File: config.mk
export PLATFORM = ihp-sg13g2
export DESIGN_NAME = rca_word_sequencer
export DESIGN_NICKNAME = d
export VERILOG_FILES = /design/src/rtl/rca_word_sequencer.sv
export SDC_FILE = /design/constraint.sdc
export NUM_CORES = 1
export LEC_CHECK = 0
export ABC_AREA = 1
export BUFFER_PORTS_ARGS = -buffer_cell sg13g2_buf_4
export CORE_MARGIN = 25
export CORE_UTILIZATION = 53
export CTS_CLUSTER_DIAMETER = 80
export CTS_CLUSTER_SIZE = 5
export DETAILED_ROUTE_END_ITERATION = 10
export MAX_ROUTING_LAYER = Metal4
export PLACE_DENSITY = 0.81
export SETUP_SLACK_MARGIN = 0.5
export SLEW_MARGIN = 15
export SYNTH_ARGS = -nofsm -noshare
export SYNTH_HDL_FRONTEND = slang
export SYNTH_SLANG_ARGS = --single-unit
File: constraint.sdc
create_clock -name clk -period 1.15 [get_ports clk]
set_input_delay 0.115 -clock clk [delete_from_list [all_inputs] [get_ports clk]]
set_output_delay 0.115 -clock clk [all_outputs]
set_load 0.01 [all_outputs]
File: src/rtl/rca_word_sequencer.sv
// rtl/rca_word_sequencer.sv - byte-serial wide-word adder front end for an external 8-bit ripple-carry adder
// Optional subtract mode (in_sub port, A-B via inverted B and forced carry-in) enabled by ADDSEQ_SUB_EN.
module rca_word_sequencer #(
    parameter int NUM_BYTES = 4
) (
    input  logic                   clk,
    input  logic                   rst_n,
    input  logic                   in_valid,
    output logic                   in_ready,
    input  logic [8*NUM_BYTES-1:0] in_a,
    input  logic [8*NUM_BYTES-1:0] in_b,
    input  logic                   in_cin,
`ifdef ADDSEQ_SUB_EN
    input  logic                   in_sub,
`endif
    output logic [7:0]             rca_a,
    output logic [7:0]             rca_b,
    output logic                   rca_cin,
    input  logic [7:0]             rca_sum,
    input  logic                   rca_cout,
    output logic                   out_valid,
    input  logic                   out_ready,
    output logic [8*NUM_BYTES-1:0] out_sum,
    output logic                   out_cout
);

    localparam int W  = 8 * NUM_BYTES;
    localparam int IW = (NUM_BYTES > 1) ? $clog2(NUM_BYTES) : 1;

    typedef enum logic [1:0] {
        IDLE = 2'd0,
        RUN  = 2'd1,
        DONE = 2'd2
    } state_t;

    state_t          state;
    state_t          next_state;
    logic [IW-1:0]   idx;
    logic [W-1:0]    a_reg;
    logic [W-1:0]    b_reg;
    logic [W-1:0]    res_reg;
    logic            carry_reg;
    logic            accept;
    logic            idx_last;
    logic [W-1:0]    load_b;
    logic            load_c;

`ifdef ADDSEQ_SUB_EN
    // Subtraction is A + ~B + 1; in_cin has no meaning in that mode.
    assign load_b = in_sub ? ~in_b : in_b;
    assign load_c = in_sub | in_cin;
`else
    assign load_b = in_b;
    assign load_c = in_cin;
`endif

    assign accept   = in_valid & in_ready;
    assign idx_last = (idx == IW'(NUM_BYTES - 1));
    assign out_sum  = res_reg;
    assign out_cout = carry_reg;

    always_ff @(posedge clk) begin
        if (!rst_n) begin
            state <= IDLE;
        end else begin
            state <= next_state;
        end
    end

    always_comb begin
        next_state = state;
        in_ready   = 1'b0;
        out_valid  = 1'b0;
        rca_a      = 8'd0;
        rca_b      = 8'd0;
        rca_cin    = 1'b0;
        case (state)
            IDLE: begin
                in_ready = rst_n;
                if (in_valid) begin
                    next_state = RUN;
                end
            end
            RUN: begin
                rca_a   = a_reg[8*idx +: 8];
                rca_b   = b_reg[8*idx +: 8];
                rca_cin = carry_reg;
                if (idx_last) begin
                    next_state = DONE;
                end
            end
            DONE: begin
                out_valid = 1'b1;
                // Accepting in DONE lets a new operation start in the cycle the result leaves.
                in_ready  = rst_n & out_ready;
                if (out_ready) begin
                    next_state = in_valid ? RUN : IDLE;
                end
            end
            default: begin
                next_state = IDLE;
            end
        endcase
    end

    always_ff @(posedge clk) begin
        if (!rst_n) begin
            idx       <= '0;
            a_reg     <= '0;
            b_reg     <= '0;
            res_reg   <= '0;
            carry_reg <= 1'b0;
        end else begin
            case (state)
                IDLE, DONE: begin
                    if (accept) begin
                        a_reg     <= in_a;
                        b_reg     <= load_b;
                        carry_reg <= load_c;
                        idx       <= '0;
                    end
                end
                RUN: begin
                    res_reg[8*idx +: 8] <= rca_sum;
                    carry_reg           <= rca_cout;
                    if (!idx_last) begin
                        idx <= idx + 1'b1;
                    end
                end
                default: begin
                    idx <= '0;
                end
            endcase
        end
    end

endmodule

==> impl_results.html, run 1 <==
<table>
<tr><th>Metric</th><th>Value</th></tr>
<tr><th colspan="2">Status</th></tr>
<tr><td>Status</td><td>stopped before the end</td></tr>
<tr><td>Last stage the flow got to</td><td>5_1_grt</td></tr>
<tr><td>Error that halted the flow</td><td>[ERROR DPL-0038] Utilization greater than 100%, impossible to legalize</td></tr>
<tr><th colspan="2">Synthesis</th></tr>
<tr><td>Cell area after technology mapping</td><td>0.008395 mm2</td></tr>
<tr><td>Top cell type by total area after synthesis</td><td>dfrbpq_1</td></tr>
<tr><td>Sequential cell area fraction in the yosys report</td><td>roughly three fifths</td></tr>
<tr><td>Fraction of synthesized area in multiplexers</td><td>0%</td></tr>
<tr><td>Count of cell types in the netlist</td><td>18</td></tr>
<tr><td>Synth Flop Type</td><td>dfrbpq_1</td></tr>
<tr><td>Ranking of synthesized cells by instance count</td><td>117 x a21oi_1, 101 x dfrbpq_1, 98 x o21ai_1</td></tr>
<tr><td>Area share of the leading cell type in the synthesized netlist</td><td>a little under 60%</td></tr>
<tr><td>Mean instance size in the synthesized netlist</td><td>16.43 um2</td></tr>
<tr><td>Main combinational cell family by area after synthesis</td><td>compound AO/OA/AOI/OAI gates</td></tr>
<tr><td>Leading cell type by number of instances after synthesis</td><td>a21oi_1</td></tr>
<tr><td>Compound-Gate Fraction of Synth Area</td><td>27.37%</td></tr>
<tr><td>Area fraction in and, or, nand and nor cells after synthesis</td><td>roughly 3.4%</td></tr>
<tr><td>Cells taking the most area after synthesis</td><td>dfrbpq_1 59%, a21oi_1 13%, o21ai_1 11%</td></tr>
<tr><td>Warning count from the yosys run</td><td>1</td></tr>
<tr><td>Xor and xnor fraction of the mapped netlist area</td><td>0%</td></tr>
<tr><td>Synthesis-stage register bit count</td><td>~100</td></tr>
<tr><td>Mapped Cells</td><td>511</td></tr>
<tr><th colspan="2">Floorplan</th></tr>
<tr><td>Die span in x</td><td>175.9 um</td></tr>
<tr><td>Placement row count</td><td>32</td></tr>
<tr><td>Initial standard-cell utilization of the core</td><td>55.40%</td></tr>
<tr><td>Vertical die dimension</td><td>between 150 and 200 um</td></tr>
<tr><td>I/O pins</td><td>130</td></tr>
<tr><th colspan="2">Placed design</th></tr>
<tr><td>Final RePlAce weighted congestion</td><td>just under 0.7</td></tr>
<tr><td>Count of buffers from port buffering</td><td>129</td></tr>
<tr><td>Total instance count after detailed placement</td><td>770</td></tr>
<tr><td>DP HPWL</td><td>16,800 um</td></tr>
<tr><th colspan="2">Clocking</th></tr>
<tr><td>Number of sinks handled by clock tree synthesis</td><td>101</td></tr>
<tr><td>Number of buffers created by CTS</td><td>17</td></tr>
<tr><td>CTS H-tree lvls</td><td>4</td></tr>
<tr><td>Max Root-Sink Buffers</td><td>2</td></tr>
<tr><td>Clock root cell</td><td>buf_4</td></tr>
<tr><th colspan="2">Timing</th></tr>
<tr><td>Pin ending the worst setup path after global-route repair</td><td>idx[1]$_SDFFE_PN0P_/D</td></tr>
<tr><td>Worst-path end type</td><td>sequential cell input</td></tr>
<tr><th colspan="2">Global route</th></tr>
<tr><td>Largest net degree at the start of global routing</td><td>17</td></tr>
</table>
==> cell families after synthesis <==
logic type             count (synthesis)
AND/OR/NAND/NOR                       34
buffers and inverters                128
AO/OA/AOI/OAI                        247
other                                  1
flip-flops                           101
==> per-stage QoR <==
step	area, um2	util (%)	hold slack (ns)	worst slack, ns
2_1_floorplan	9420	-	0.2392	0.3068
3_5_place_dp	11270	74.37	0.2796	0.02451
4_1_cts	14590	96.29	0.00006939	-0.09993
3_3_place_gp	11260	74.32	0.2752	0.08949
==> repair_timing <==
action | 4_1_cts
gates resized for setup | 181
endpoints found under the hold margin | 81
pin swaps | 34
setup buffers | 38
endpoints found under the setup margin | 153
hold buffers | 67
==> run 2: changes to the inputs <==
--- a/config.mk
+++ b/config.mk
@@ -8,13 +8,9 @@
 export ABC_AREA = 1
 export BUFFER_PORTS_ARGS = -buffer_cell sg13g2_buf_4
 export CORE_MARGIN = 25
-export CORE_UTILIZATION = 53
-export CTS_CLUSTER_DIAMETER = 80
-export CTS_CLUSTER_SIZE = 5
+export CORE_UTILIZATION = 40
 export DETAILED_ROUTE_END_ITERATION = 10
-export MAX_ROUTING_LAYER = Metal4
-export PLACE_DENSITY = 0.81
-export SETUP_SLACK_MARGIN = 0.5
+export PLACE_DENSITY_LB_ADDON = 0.15
 export SLEW_MARGIN = 15
 export SYNTH_ARGS = -nofsm -noshare
 export SYNTH_HDL_FRONTEND = slang
==> impl_results.html, run 2 <==
<table>
<tr><th>Metric</th><th>Value</th></tr>
<tr><th colspan="2">Routing</th></tr>
<tr><td>DRC violations left</td><td>0</td></tr>
<tr><td>Via count</td><td>4,253</td></tr>
<tr><td>DR pass1 iterations</td><td>4</td></tr>
<tr><td>Routed wire per std cell</td><td>24.97 um</td></tr>
<tr><td>Initial DRC count</td><td>173</td></tr>
<tr><td>Post-route antenna net violation count</td><td>0</td></tr>
<tr><td>Total routed wirelength</td><td>20,480 um</td></tr>
<tr><td>Average vias per placed instance</td><td>5.187</td></tr>
<tr><th colspan="2">Placed design</th></tr>
<tr><td>Count of buffers from port buffering</td><td>roughly 130</td></tr>
<tr><td>Total instance count after detailed placement</td><td>774</td></tr>
<tr><td>DP HPWL</td><td>16,700 um</td></tr>
<tr><td>Final RePlAce weighted congestion</td><td>around 0.54</td></tr>
<tr><th colspan="2">Status</th></tr>
<tr><td>Violations in the final reports</td><td>fanout limit, setup timing</td></tr>
<tr><td>Status</td><td>finished, violations left</td></tr>
<tr><th colspan="2">Clocking</th></tr>
<tr><td>Clock insertion delay at the later pin of the skew report</td><td>0.30 ns</td></tr>
<tr><td>Clock edge transition at the registers on the reported setup and hold paths</td><td>0.03 ns</td></tr>
<tr><td>TritonCTS clock tree</td><td>done</td></tr>
<tr><td>Max Root-Sink Buffers</td><td>2</td></tr>
<tr><td>Clock root cell</td><td>buf_8</td></tr>
<tr><td>CTS H-tree lvls</td><td>4</td></tr>
<tr><td>Number of sinks handled by clock tree synthesis</td><td>101</td></tr>
<tr><td>Number of buffers created by CTS</td><td>17</td></tr>
<tr><th colspan="2">Timing</th></tr>
<tr><td>Setup repair after global routing missed its margin</td><td>true</td></tr>
<tr><td>Total count of max-transition violations in the final report</td><td>0</td></tr>
<tr><td>Hold violation count in the final report</td><td>0</td></tr>
<tr><td>Fin crit share</td><td>103.8%</td></tr>
<tr><td>Final setup violation count</td><td>15</td></tr>
<tr><td>Setup slack after layout</td><td>-0.04416 ns</td></tr>
<tr><td>Pins over their fanout limit</td><td>1</td></tr>
<tr><td>Worst Tran Pin Value</td><td>about 0.18 ns</td></tr>
<tr><td>Clock tree skew after final layout</td><td>0.003901 ns</td></tr>
<tr><td>Worst max-slew margin expressed relative to the limit</td><td>92.68%</td></tr>
<tr><td>WHS</td><td>approximately 0.016 ns</td></tr>
<tr><td>Max Clk Rate</td><td>837.4 MHz</td></tr>
<tr><td>Minimum period implied by the final worst setup slack</td><td>1.194 ns</td></tr>
<tr><td>Setup total negative slack</td><td>-0.2956 ns</td></tr>
<tr><th colspan="2">Power</th></tr>
<tr><td>P_leak</td><td>between 0.5 and 0.6 uW</td></tr>
<tr><td>Peak supply drop</td><td>0.01685 V</td></tr>
<tr><td>Total power per unit cell area</td><td>between 700 and 800 mW/mm2</td></tr>
<tr><td>Pwr Total</td><td>slightly above 9000 uW</td></tr>
<tr><th colspan="2">Final layout</th></tr>
<tr><td>Most frequent cells in the layout</td><td>133 x buf_4, 111 x a21oi_1, 101 x tiehi</td></tr>
<tr><td>Fraction of final layout cells sized beyond drive strength 1</td><td>24.63%</td></tr>
<tr><td>Post-layout net count</td><td>889</td></tr>
<tr><td>Area Growth Syn to Fin</td><td>48.39%</td></tr>
<tr><td>Most common cell after layout, fill and taps aside</td><td>buf_4</td></tr>
<tr><td>Antenna Diode Count</td><td>0</td></tr>
<tr><td>Number of standard cells in the final layout excluding fillers</td><td>820</td></tr>
<tr><th colspan="2">Worst setup path</th></tr>
<tr><td>Type of destination of the critical path</td><td>output port</td></tr>
<tr><td>Largest fanout of any net on the critical path</td><td>8</td></tr>
<tr><td>RR Startpoint</td><td>state[1]</td></tr>
<tr><td>Category of the worst setup path launch point</td><td>flip-flop</td></tr>
<tr><td>WP data required</td><td>1.03 ns</td></tr>
<tr><td>Data arrival time of the critical path</td><td>1.08 ns</td></tr>
<tr><td>Worst setup path start</td><td>idx[0]</td></tr>
<tr><td>Worst setup path category</td><td>flip-flop to output port</td></tr>
<tr><th colspan="2">Synthesis</th></tr>
<tr><td>Synthesis-stage register bit count</td><td>101</td></tr>
<tr><td>Cell area after technology mapping</td><td>0.008395 mm2</td></tr>
<tr><td>Leading cell type by number of instances after synthesis</td><td>a21oi_1</td></tr>
<tr><td>Top cell type by total area after synthesis</td><td>dfrbpq_1</td></tr>
<tr><td>Cells taking the most area after synthesis</td><td>dfrbpq_1 59%, a21oi_1 13%, o21ai_1 11%</td></tr>
<tr><td>Synth Flop Type</td><td>dfrbpq_1</td></tr>
<tr><td>Warning count from the yosys run</td><td>1</td></tr>
<tr><td>Mean instance size in the synthesized netlist</td><td>16.43 um2</td></tr>
<tr><td>Ranking of synthesized cells by instance count</td><td>117 x a21oi_1, 101 x dfrbpq_1, 98 x o21ai_1</td></tr>
<tr><td>Area share of the leading cell type in the synthesized netlist</td><td>about three fifths</td></tr>
<tr><td>Mapped Cells</td><td>511</td></tr>
<tr><td>Count of cell types in the netlist</td><td>18</td></tr>
<tr><td>Sequential cell area fraction in the yosys report</td><td>58.95%</td></tr>
<tr><th colspan="2">Global route</th></tr>
<tr><td>Most congested layer reported by global routing</td><td>Metal2</td></tr>
<tr><td>Vias in the first global route</td><td>4,511</td></tr>
<tr><td>Number of antenna violations at the first check in global routing</td><td>0</td></tr>
<tr><td>Total overflow reported by the global router</td><td>0</td></tr>
<tr><td>Largest net degree at the start of global routing</td><td>17</td></tr>
<tr><td>GR Layer Usage Metal4</td><td>0%</td></tr>
<tr><td>Global-route Metal2 utilization</td><td>18.02%</td></tr>
<tr><td>Metal3 usage in global routing</td><td>11.53%</td></tr>
<tr><td>Global-route wire length before repair</td><td>31,280 um</td></tr>
<tr><td>GRT Overall Usage</td><td>7.217%</td></tr>
<tr><th colspan="2">Floorplan</th></tr>
<tr><td>Die span in x</td><td>194.9 um</td></tr>
<tr><td>Total number of tap cells</td><td>0</td></tr>
<tr><td>Vertical die dimension</td><td>194.9 um</td></tr>
<tr><td>I/O pins</td><td>130</td></tr>
<tr><td>Placement row count</td><td>37</td></tr>
<tr><td>Die ar.</td><td>approximately 0.038 mm2</td></tr>
<tr><td>Initial standard-cell utilization of the core</td><td>between 40% and 50%</td></tr>
<tr><td>Placeable core area</td><td>0.02014 mm2</td></tr>
<tr><th colspan="2">Hold path</th></tr>
<tr><td>Path category of the worst min-delay check</td><td>primary input to flip-flop</td></tr>
<tr><td>Launch instance of the worst min-delay path</td><td>rst_n</td></tr>
<tr><th colspan="2">Run</th></tr>
<tr><td>Reported max-cap violation count</td><td>0</td></tr>
</table>
==> run 2: cell families (layout without fill, tap and decap cells) <==
| group | Yosys count | in the layout | share of synthesized area, % |
|---|---|---|---|
| other cells | 1 | 101 | 0.08646 |
| simple gates | 34 | 34 | 3.437 |
| buf+inv | 128 | 337 | 10.16 |
| compound gates | 247 | 247 | 27.37 |
| flops | 101 | 101 | 58.95 |
==> run 2: routing by layer <==
layer / wire length, um / share of wire [%]
Metal2: 11380 / 56
Metal3: 8950 / 44
Metal4: 149 / 0.73
Metal5: 0 / 0
==> run 2: critical path, stage by stage, from the launching register on <==
cell,delay (ns)
dfrbpq_2,0.21
buf_1,0.09
nand2_2,0.07
inv_4,0.04
buf_8,0.08
a22oi_1,0.07
a21oi_1,0.10
buf_4,0.12
==> run 2: area by class of cell <==
type                            instances  area, um2
Clock buffer                           17      749.3
Sequential cell                       101       4953
Inverter                               92      518.9
Clock inverter                         11      59.88
Timing Repair Buffer                  217       2812
Multi-Input combinational cell        281       2631
Fill cell                            1080       7682
Tie cell                              101      733.0
==> run 2: what timing repair did <==
item / 4_1_cts / 5_1_grt
pin swaps: 19 / 11
endpoints found under the hold margin: 2 / 5
setup buffers: 5 / 6
cloned: 0 / 0
resized for setup: 41 / 12
endpoints found under the setup margin: 17 / 47
hold buffers: 2 / 5
==> run 2: metrics by stage <==
stage,area (um2),setup WS (ns),util (%)
2_1_floorplan,9121,0.2645,-
3_3_place_gp,11200,0.01611,55.63
3_5_place_dp,11210,0.01217,55.67
4_1_cts,12290,-0.05523,61.00
5_1_grt,12460,-0.1057,61.86
6_report,12460,-0.04416,61.86
==> run 2: worst paths after layout <==
check | endpoint | slack (ns) | cells after the start
hold / removal | out_cout | 0.02 | 3
setup reg to reg | out_sum[2] | 0.06 | 8
setup / recovery | rca_a[2] | -0.04 | 7
hold reg to reg | b_reg[21] | 0.29 | 2
==> run 2: where the power goes <==
part	total (uW)	switching [uW]	internal (uW)
logic	957	487	470
clock network	3170	1060	2110
registers	5140	85.5	5060
Note: power is estimated with default switching activity, not from simulation.
